--- src/rtl/dds_wave_gen.sv ---
// DDS waveform generator: 32-bit phase accumulator feeding a 3-stage
// sample pipeline (accumulator, ROM address, waveform mux/output).
module dds_wave_gen #(
    parameter int ACC_W  = 32,
    parameter int ADDR_W = 12,
    parameter int DATA_W = 8
) (
    input  logic              sys_clk,
    input  logic              sys_rst_n,
    input  logic [3:0]        wave_select,
    input  logic [ACC_W-1:0]  freq_word,
    input  logic [ADDR_W-1:0] phase_word,
    input  logic              en,
    output logic [ADDR_W-1:0] rom_addr,
    input  logic [DATA_W-1:0] rom_data,
    output logic [DATA_W-1:0] dac_data,
    output logic              dac_valid
);

    logic [ACC_W-1:0]  acc;
    logic [3:0]        sel_q;
    logic [3:0]        sel_d1;
    logic [3:0]        sel_d2;
    logic              en_q;
    logic              en_d1;
    logic              en_d2;
    logic [ADDR_W-1:0] a_d;
    logic [DATA_W-1:0] wave;
    logic [DATA_W-1:0] tri_field;
    logic              restart;
    logic              unused_bits;

    assign restart = (wave_select != sel_q);

    // A select change forces phase 0 and takes priority over advancing
    always_ff @(posedge sys_clk or negedge sys_rst_n) begin
        if (!sys_rst_n) begin
            acc   <= '0;
            sel_q <= '0;
            en_q  <= 1'b0;
        end else begin
            if (restart) begin
                acc <= '0;
            end else if (en) begin
                acc <= acc + freq_word;
            end
            sel_q <= wave_select;
            en_q  <= en;
        end
    end

    always_ff @(posedge sys_clk or negedge sys_rst_n) begin
        if (!sys_rst_n) begin
            rom_addr <= '0;
            sel_d1   <= '0;
            en_d1    <= 1'b0;
        end else begin
            rom_addr <= acc[ACC_W-1 -: ADDR_W] + phase_word;
            sel_d1   <= sel_q;
            en_d1    <= en_q;
        end
    end

    // a_d lines up with rom_data, which the ROM returns one cycle late
    always_ff @(posedge sys_clk or negedge sys_rst_n) begin
        if (!sys_rst_n) begin
            a_d    <= '0;
            sel_d2 <= '0;
            en_d2  <= 1'b0;
        end else begin
            a_d    <= rom_addr;
            sel_d2 <= sel_d1;
            en_d2  <= en_d1;
        end
    end

    assign tri_field   = a_d[ADDR_W-2 -: DATA_W];
    assign unused_bits = ^a_d;

    always_comb begin
        wave = '0;
        case (sel_d2)
            4'b0001: wave = rom_data;
            4'b0010: wave = a_d[ADDR_W-1] ? '0 : '1;
            4'b0100: wave = a_d[ADDR_W-1] ? ~tri_field : tri_field;
            4'b1000: wave = a_d[ADDR_W-1 -: DATA_W];
            default: wave = '0;
        endcase
    end

    always_ff @(posedge sys_clk or negedge sys_rst_n) begin
        if (!sys_rst_n) begin
            dac_data  <= '0;
            dac_valid <= 1'b0;
        end else begin
            dac_data  <= wave;
            dac_valid <= en_d2;
        end
    end

endmodule

--- config.mk ---
export PLATFORM = ihp-sg13g2
export DESIGN_NAME = dds_wave_gen
export DESIGN_NICKNAME = d
export VERILOG_FILES = /design/src/rtl/dds_wave_gen.sv
export SDC_FILE = /design/constraint.sdc
export NUM_CORES = 1
export LEC_CHECK = 0
export ABC_AREA = 1
export BUFFER_PORTS_ARGS = -buffer_cell sg13g2_buf_2
export CORE_UTILIZATION = 57
export CTS_CLUSTER_DIAMETER = 40
export DETAILED_ROUTE_END_ITERATION = 12
export PLACE_DENSITY_LB_ADDON = 0.1
export SLEW_MARGIN = 20
export SYNTH_ARGS = -nofsm -noshare
export SYNTH_HDL_FRONTEND = slang
export SYNTH_SLANG_ARGS = --single-unit
--- constraint.sdc ---
create_clock -name sys_clk -period 2.85 [get_ports sys_clk]
set_clock_uncertainty 0.2 [all_clocks]
set_input_delay 0.4275 -clock sys_clk [delete_from_list [all_inputs] [get_ports sys_clk]]
set_output_delay 0.4275 -clock sys_clk [all_outputs]
set_load 0.02 [all_outputs]
==> results of run 1 <==
-- flip-flops by register name, indices dropped and copies added (netlist names) --
name,cells
dac_valid,1
en_q,1
rom_addr,12
en_d2,1
sel_d2,4
en_d1,1
acc,32
a_d,9
sel_d1,4
dac_data,8
sel_q,4
-- routing by layer --
metal / up-vias / track usage [%]
Metal1: 2253 / -
Metal2: 1677 / 21.8
Metal3: 98 / 11.9
Metal4: 0 / 0.0386
Metal5: - / 0
-- final cells by class --
class | count | area, um^2 | share of cell area, %
clock inverter | 3 | 16.3 | 0.166
inverter | 94 | 512 | 5.21
multi-input combinational | 418 | 3760 | 38.3
timing repair buffer | 156 | 1370 | 13.9
sequential | 77 | 3780 | 38.4
clock buffer | 17 | 392 | 3.99
-- what timing repair did --
item | 4_1_cts | 5_1_grt
resized for setup | 0 | 5
hold buffers | 9 | 1
setup buffers | 0 | 32
endpoints found under the hold margin | 9 | 1
endpoints found under the setup margin | 0 | 2
-- final timing paths --
kind / end / start / cells past startpoint / slack, ps
worst max register to register: acc[3] / acc[1] / 32 / 30
worst min-delay path: dac_valid / en_d2 / 0 / -4
min in group asynchronous: rom_addr[1] / sys_rst_n / 1 / 130
worst max-delay path: acc[3] / acc[1] / 32 / 30
max in group asynchronous: dac_data[6] / sys_rst_n / 4 / 1620
worst min register to register: dac_valid / en_d2 / 0 / -4
-- cell families after synthesis --
logic type / share of synthesized area (%)
buffers and inverters: 7.04
AND/OR/NAND/NOR: 31.0
AO/OA/AOI/OAI: 8.76
XOR/XNOR: 6.64
flip-flops: 46.6
-- power breakdown --
part | switching (mW) | internal (mW) | total, mW
combinational | 0.118 | 0.0925 | 0.211
clock | 0.280 | 0.425 | 0.705
sequential | 0.0150 | 1.50 | 1.52
-- cell usage after synthesis --
cell and count:
xor2_1 22, nand2b_1 14, and2_1 1, nand4_1 7, buf_1 6, nor2b_1 5, nand3b_1 1, nand3_1 36
nor2_1 70, nand2_1 122, o21ai_1 45, a22oi_1 1, xnor2_1 15, nand2b_2 2, inv_1 94, a21oi_1 32
dfrbpq_1 77, nor3_1 2, nand2_2 41, buf_4 1, nor4_1 2
-- per-stage QoR --
| step | instance area, um^2 | util, % | hold WS (ps) | TNS, ps |
|---|---|---|---|---|
| floorplan | 8090 | - | -16.4 | 0 |
| global placement | 9010 | 64.8 | -16.1 | 0 |
| detailed placement | 9010 | 64.8 | -15.5 | -155 |
| CTS | 9560 | 68.8 | 1.17 | 0 |
| global route | 9820 | 70.7 | 0.589 | -318 |
| finish | 9820 | 70.7 | -4.22 | 0 |
-- critical path: cells and delay by family, from the launching register on --
family	cells	cell delay, ps
buffers and inverters	25	1750
flip-flops	1	190
AND/OR/NAND/NOR	3	230
AO/OA/AOI/OAI	4	310
==> impl_metrics.env, run 1 <==
export IMPL_crit_path_end_kind="flop"
export IMPL_drcViolationCount=0
export IMPL_postSynthAreaPerCell_um2=13.6
export IMPL_most_common_layout_cells="nand2_1, inv_1, buf_2, dfrbpq_1, nor2_1"
export IMPL_grt_pass1_wl_um=22700
export IMPL_maxUsedRoutingLayer="Metal4"
export IMPL_irDropWorstVdd_mv=5.30
export IMPL_io_buffers=79
export IMPL_worstPathArrival_ps=2800
export IMPL_nFillCells=694
export IMPL_post_place_ws_ps=-91.0
export IMPL_grt_util_all_layers_pct=8.13
export IMPL_cts_sinks=77
export IMPL_yosysTopAreaCellShare_pct=46.6
export IMPL_die_h_um=154
export IMPL_cap_violations=0
export IMPL_outcome="finished with violations"
export IMPL_grt_max_degree=17
export IMPL_finalCriticalPeriod_ps=2820
export IMPL_clk_path_buf_depth=2
export IMPL_drv_fanout=1
export IMPL_drive_gt1_share_pct=18.8
export IMPL_num_rows=31
export IMPL_antenna_found_initial=0
export IMPL_drtIter0Drc=172
export IMPL_hpwl_um=11000
export IMPL_ioPinCount=80
export IMPL_final_nets=823
export IMPL_syn_inst=596
export IMPL_vias=4028
export IMPL_crit_required_ps=2840
export IMPL_wirelength_metal2_um=8140
export IMPL_routed_wl_um=14400
export IMPL_worstSetupStartpointType="flop"
export IMPL_wl_metal3_um=5790
export IMPL_clock_root_buffer="buf_4"
export IMPL_clkTransAtPathRegs_ps=30
export IMPL_dr_wl_metal4_um=464
export IMPL_cts_tree="done"
export IMPL_cp_slowest_cell="dfrbpq_2"
export IMPL_final_period_utilization_pct=98.8
export IMPL_max_freq_mhz=355
export IMPL_ys_ff_latch=77
export IMPL_crit_type="flop to flop"
export IMPL_place_congestion=0.478
export IMPL_htree_levels=4
export IMPL_drv_slew=0
export IMPL_die_w_um=154
export IMPL_tap_cell_count=0
export IMPL_grt_pass1_vias=3866
export IMPL_area_delta_synth_final_pct=21.4
export IMPL_numCtsBuffers=17
export IMPL_ant_nets=0
export IMPL_hold_worst_slack_ps=-4.22
export IMPL_die_area_um2=23800
export IMPL_ys_warn_count=1
export IMPL_violations="hold timing, fanout limit"
export IMPL_grt_overflow=0
export IMPL_placeableCoreArea_um2=13900
export IMPL_cp_common_cell="buf_1"
export IMPL_clkLatencyLatePin_ps=320
export IMPL_drt_pass1_iter_count=4
export IMPL_synth_nets=655
export IMPL_syn_area_um2=8090
export IMPL_setup_viol=0
export IMPL_synth_area_leaders="dfrbpq_1, nand2_1, inv_1"
export IMPL_yosysUniqueCellTypes=21
export IMPL_tightest_slew_ps=644
export IMPL_post_place_cells=703
export IMPL_fin_ws_ps=33.4
export IMPL_n_antenna_cell=0
export IMPL_total_leakage_power_nw=312
export IMPL_start_util_pct=58.3
export IMPL_p_per_area_nw_per_um2=248
export IMPL_via_per_inst=5.27
export IMPL_power_mw=2.43
export IMPL_synth_largest_area_cell="dfrbpq_1"
export IMPL_hold_viol_final=1
export IMPL_min_path_type="flop to flop"
export IMPL_instances_no_fill=765
export IMPL_seq_area_frac_synth_pct=46.6
export IMPL_cp_slowest_stage_delay_ps=190
export IMPL_slew_headroom_pct=74.3
export IMPL_final_common_cell="nand2_1"
export IMPL_routedWlPerCell_um=18.8
export IMPL_critPathMaxFanout=3
Note: power is estimated with default switching activity, not from simulation.
==> run 2, diff against run 1 <==
- ABC_AREA: 1 -> 0
- CAP_MARGIN: default -> 40
- CORE_UTILIZATION: 57 -> 58
==> run 2 against run 1 <==
Against the previous run: the run still ends with hold timing, fanout limit unresolved; critical endpoint is now acc[31]; non-clock buffer count fell by 40; clock power hardly changed; critical path depth decreased by 20; sequential cell count is the same; sequential share of layout area decreased by 0.79 points; synthesized area increased by 9.9%; largest power group unchanged; hold slack better by 1.2 ps; sequential power hardly changed; wire length increased by 6.3%.
==> impl_metrics.env, run 2 <==
export IMPL_yosysTopAreaCellShare_pct=42.4
export IMPL_cts_tree="done"
export IMPL_placeableCoreArea_um2=14900
export IMPL_yosysMostFrequentCell="dfrbpq_1"
export IMPL_top_register="acc"
export IMPL_ys_flop_type="dfrbpq_1"
export IMPL_largest_reg_flops=32
export IMPL_drv_slew=0
export IMPL_top_regs="acc: 32 flops, rom_addr: 12 flops, a_d: 9 flops"
export IMPL_synth_largest_area_cell="dfrbpq_1"
export IMPL_place_congestion=0.515
export IMPL_numCtsBuffers=17
export IMPL_num_rows=32
export IMPL_tightest_slew_ps=633
export IMPL_drcViolationCount=0
export IMPL_ant_nets=0
export IMPL_worstSetupStartpointType="flop"
export IMPL_clk_path_buf_depth=2
export IMPL_post_place_cells=656
export IMPL_setup_viol=0
export IMPL_routedWlPerCell_um=22.3
export IMPL_grt_util_all_layers_pct=8.30
export IMPL_final_common_cell="buf_2"
export IMPL_cap_violations=0
export IMPL_via_per_inst=5.94
export IMPL_reg2reg_from="acc[1]"
export IMPL_ioPinCount=80
export IMPL_total_leakage_power_nw=361
export IMPL_timing_setup_tns_ps=0
export IMPL_p_per_area_nw_per_um2=246
export IMPL_vias=4078
export IMPL_seq_area_frac_synth_pct=42.4
export IMPL_htree_levels=4
export IMPL_finalCriticalPeriod_ps=2350
export IMPL_grt_pass1_vias=4178
export IMPL_clkLatencyLatePin_ps=330
export IMPL_hold_worst_slack_ps=-3.05
export IMPL_synth_area_leaders="dfrbpq_1, xnor2_1, xor2_1"
export IMPL_ff2ff_setup_slack_ps=500
export IMPL_final_period_utilization_pct=82.6
export IMPL_clock_root_buffer="buf_4"
export IMPL_synth_common_cells="dfrbpq_1, nand2_1, nor2_1, xnor2_1, xor2_1"
export IMPL_routed_wl_um=15300
export IMPL_clkTransAtPathRegs_ps=30
export IMPL_grt_overflow=0
export IMPL_cts_setup_buffers=0
export IMPL_drtIter0Drc=300
export IMPL_hpwl_um=12000
export IMPL_instances_no_fill=686
export IMPL_grt_pass1_wl_um=25200
export IMPL_start_util_pct=59.6
export IMPL_final_nets=744
export IMPL_timing_rr_end="acc[31]"
export IMPL_critPathMaxFanout=5
export IMPL_postCtsResizedCells=0
export IMPL_slew_headroom_pct=74.8
export IMPL_die_h_um=159
export IMPL_drive_gt1_share_pct=15.6
export IMPL_crit_required_ps=2850
export IMPL_drt_pass1_iter_count=4
export IMPL_drv_fanout=1
export IMPL_yosysUniqueCellTypes=35
export IMPL_synth_nets=641
export IMPL_tap_cell_count=0
export IMPL_n_antenna_cell=0
export IMPL_rsz0062_at_grt="false"
export IMPL_endpoint="acc[31]"
export IMPL_io_buffers=79
export IMPL_min_path_type="flop to flop"
export IMPL_ys_warn_count=1
export IMPL_antenna_found_initial=0
export IMPL_die_area_um2=25200
export IMPL_crit_path_start="acc[1]"
export IMPL_violations="hold timing, fanout limit"
export IMPL_ys_ff_latch=77
export IMPL_die_w_um=159
export IMPL_grt_max_degree=17
export IMPL_crit_type="flop to flop"
export IMPL_area_delta_synth_final_pct=12.7
export IMPL_r2r_cells=12
export IMPL_max_freq_mhz=425
export IMPL_crit_path_end_kind="flop"
export IMPL_worstPathArrival_ps=2360
export IMPL_postSynthAreaPerCell_um2=15.3
export IMPL_hold_viol_final=1
export IMPL_cts_sinks=77
export IMPL_syn_area_um2=8890
export IMPL_outcome="finished with violations"
export IMPL_irDropWorstVdd_mv=7.88
export IMPL_syn_inst=582
export IMPL_most_common_layout_cells="buf_2, dfrbpq_1, nand2_1, nor2_1, xnor2_1"
export IMPL_holdBufCountCts=10
-- run 2: cell count changes in the layout (fill, tap and decap cells not counted), sizes merged, moves of 16 or more --
cell,previous run,this run
nand2,163,69
inv,97,33
buf,163,123
xnor2,15,52
nand3,36,17
xor2,22,39
or2,0,16
-- run 2: critical path, stage by stage (launching register included) --
cell	delay [ps]
dfrbpq_1	240
a22oi_1	110
nor4_2	170
or2_1	150
a221oi_1	120
o21ai_1	220
a21o_2	200
and2_1	150
nand2_2	60
a221oi_1	220
nor3_1	130
or4_1	220
nand4_1	40
-- run 2: kinds of logic (layout without fill, tap and decap cells) --
kind of cell / count (synthesis) / count (layout) / share of synthesized area [%]
and+or+nand+nor: 237 / 237 / 22.8
AOI/OAI and AO/OA: 110 / 110 / 13.1
xor gates and xnor gates: 91 / 91 / 14.9
DFF: 77 / 77 / 42.4
buffers and inverters: 62 / 166 / 5.86
muxes: 5 / 5 / 1.02
-- run 2: metal layers --
layer,up-vias,wire length (um),global-route usage (%)
Metal5,-,0,0
Metal4,0,272,0.0535
Metal3,57,6600,12.5
Metal2,1816,8430,21.8
Metal1,2205,-,-
-- run 2: cell type report --
cell class,count,area [um^2]
clock buffer,17,392
inverter,30,165
clock inverter,3,16.3
multi-input combinational,443,4600
sequential,77,3770
fill,754,4900
timing repair buffer,116,1080
-- run 2: worst min-delay path by stage --
stage	end	cells after the start	start	slack, ps
finish	sel_d2[2]	0	sel_d1[2]	-3
global route	sel_d2[2]	0	sel_d1[2]	9
CTS	sel_d2[2]	0	sel_d1[2]	0.3
detailed placement	en_d1	0	en_q	-20
global placement	sel_d2[0]	0	sel_d1[0]	-20
floorplan	dac_valid	0	en_d2	-20
-- run 2: where the power goes --
group / switching [mW] / internal (mW)
Clock: 0.281 / 0.425
Combinational: 0.130 / 0.111
Sequential: 0.0208 / 1.50
Total: 0.432 / 2.04
-- run 2: stage by stage --
step | power, mW | hold WS, ps | worst slack, ps | util (%) | cell area (um^2)
floorplan | 1.67 | -16.4 | 535 | - | 8890
global placement | 1.76 | -15.9 | 364 | 63.3 | 9450
detailed placement | 1.77 | -15.8 | 281 | 63.3 | 9450
CTS | 2.49 | 0.303 | 526 | 67.2 | 10000
global route | 2.56 | 9.46 | 302 | 67.2 | 10000
finish | 2.47 | -3.05 | 497 | 67.2 | 10000
==> run 3, diff against run 2 <==
- ABC_AREA: 0 -> 1
- CORE_UTILIZATION: 58 -> 52
- clock period: 2.85 -> 1.95 ns (I/O delays scaled with it)
==> run 3 against run 2 <==
Against the previous run: the flow finishes with violations (fanout limit, setup timing); register-to-register slack worse by 1300 ps; hold slack better by 5.4 ps; via count grew 20%; count of clock-buffer cells in the layout stayed put; clock power grew 49%; combinational power rose by 54%; wire length rose by 20%; sequential power is 46% higher; critical endpoint is now acc[1]; largest power group unchanged.
==> impl_metrics.env, run 3 (synthesis gave the netlist of run 1 again) <==
export IMPL_numCtsBuffers=17
export IMPL_max_freq_mhz=362
export IMPL_final_nets=980
export IMPL_hpwl_um=12100
export IMPL_cp_slowest_cell="dfrbpq_2"
export IMPL_grt_util_all_layers_pct=10.4
export IMPL_ant_nets=0
export IMPL_cts_tree="done"
export IMPL_die_area_um2=25500
export IMPL_rsz0062_at_grt="true"
export IMPL_slew_headroom_pct=75.5
export IMPL_irDropWorstVdd_mv=7.61
export IMPL_finalInstanceArea_um2=11300
export IMPL_routed_wl_um=18400
export IMPL_final_common_cell="buf_1"
export IMPL_final_period_utilization_pct=142
export IMPL_grt_max_degree=17
export IMPL_cap_violations=0
export IMPL_tightest_slew_ps=614
export IMPL_total_leakage_power_nw=318
export IMPL_post_place_cells=796
export IMPL_via_per_inst=5.31
export IMPL_clkLatencyLatePin_ps=330
export IMPL_min_path_type="flop to flop"
export IMPL_cp_common_cell="buf_1"
export IMPL_timing_setup_tns_ps=-9070
export IMPL_io_buffers=79
export IMPL_ioPinCount=80
export IMPL_seq_area_um2=3780
export IMPL_nFillCells=675
export IMPL_routedWlPerCell_um=20.0
export IMPL_start_util_pct=53.8
export IMPL_die_w_um=160
export IMPL_clkTransAtPathRegs_ps=40
export IMPL_violations="fanout limit, setup timing"
export IMPL_instances_no_fill=922
export IMPL_crit_type="flop to flop"
export IMPL_multi_input_area_um2=3890
export IMPL_hold_viol_final=0
export IMPL_power_mw=3.64
export IMPL_drcViolationCount=0
export IMPL_place_congestion=0.494
export IMPL_clock_root_buffer="buf_4"
export IMPL_drv_fanout=1
export IMPL_crit_required_ps=1940
export IMPL_n_antenna_cell=0
export IMPL_grt_pass1_wl_um=31000
export IMPL_num_rows=32
export IMPL_p_per_area_nw_per_um2=324
export IMPL_cp_slowest_stage_delay_ps=190
export IMPL_drtIter0Drc=397
export IMPL_crit_path_end_kind="flop"
export IMPL_drt_pass1_iter_count=5
export IMPL_vias=4897
export IMPL_largest_reg_flops=32
export IMPL_clk_path_buf_depth=2
export IMPL_placeableCoreArea_um2=15000
export IMPL_die_h_um=160
export IMPL_htree_levels=4
export IMPL_tap_cell_count=0
export IMPL_outcome="finished with violations"
export IMPL_worstSetupStartpointType="flop"
export IMPL_worstPathArrival_ps=2760
export IMPL_top_regs="acc: 32 flops, rom_addr: 12 flops, a_d: 9 flops"
export IMPL_most_common_layout_cells="buf_1, buf_2, nand2_1, inv_1, dfrbpq_1"
export IMPL_setup_viol=20
export IMPL_drv_slew=0
export IMPL_fin_ws_ps=-811
export IMPL_cts_sinks=77
export IMPL_grt_overflow=0
export IMPL_grt_pass1_vias=4970
export IMPL_area_delta_synth_final_pct=39.1
export IMPL_drive_gt1_share_pct=22.3
export IMPL_finalCriticalPeriod_ps=2760
export IMPL_top_register="acc"
export IMPL_antenna_found_initial=0
export IMPL_placed_cell_area_um2=9740
export IMPL_critPathMaxFanout=2
[run 3: changes by cell type in the layout (fill, tap and decap cells not counted), sizes merged, moves of 10 or more]
cell,previous run,this run
and2,16,1
dlygate4sd3,10,21
or2,16,0
buf,123,309
a22oi,13,1
nand3,17,36
nand2,69,163
o21ai,34,45
nand2b,6,16
xor2,39,22
a21o,15,0
xnor2,52,15
a221oi,13,0
inv,33,97
[run 3: final timing paths]
kind,cells after the start,slack (ps),start,endpoint
max reg2reg,30,-810,acc[0],acc[1]
min reg2reg,0,2,sel_d1[2],sel_d2[2]
max in group asynchronous,4,710,sys_rst_n,acc[13]
min in group asynchronous,2,330,sys_rst_n,acc[25]
max,30,-810,acc[0],acc[1]
min,0,2,sel_d1[2],sel_d2[2]
[run 3: metrics by stage]
step / setup slack [ps] / hold WS (ps) / util (%)
after global routing: -1040 / 4.68 / 74.9
after global placement: -670 / -15.0 / 64.8
after CTS: -613 / 2.92 / 76.6
after detailed placement: -783 / -15.8 / 64.8
final: -811 / 2.35 / 74.9
after floorplan: -568 / -16.4 / -
[run 3: power by group]
| part | total (mW) | internal (mW) | switching, mW |
|---|---|---|---|
| sequential | 2.22 | 2.20 | 0.0269 |
| combinational | 0.372 | 0.172 | 0.200 |
| clock | 1.05 | 0.622 | 0.429 |
| total | 3.64 | 2.99 | 0.656 |
[run 3: timing repair]
item                                    in CTS  in global routing
endpoints found under the setup margin      15                 27
setup buffers                              142                 21
endpoints found under the hold margin       23                  0
resized for setup                            9                 46
hold buffers                                21                  0
pin swaps                                   14                 24
[run 3: layout make-up]
class | instances | share of cell area [%]
Inverter | 94 | 4.56
Multi-Input combinational cell | 418 | 34.5
Timing Repair Buffer | 313 | 23.7
Clock inverter | 3 | 0.145
Clock buffer | 17 | 3.48
Sequential cell | 77 | 33.6
[run 3: worst max-delay path, delay by kind of cell, from the launching register on]
family,cells,cell delay (ps)
and+or+nand+nor,1,40
buffers and inverters,27,2020
DFF,1,190
xor gates and xnor gates,1,70
AOI/OAI and AO/OA,1,110
[run 3: layer usage]
layer	share of wire, %	wire (um)	up-vias	global-route usage (%)
Metal3	35	6450	212	12.7
Metal5	0.054	10	-	0
Metal1	-	-	2558	-
Metal4	8.1	1480	2	2.40
Metal2	57	10500	2125	29.0
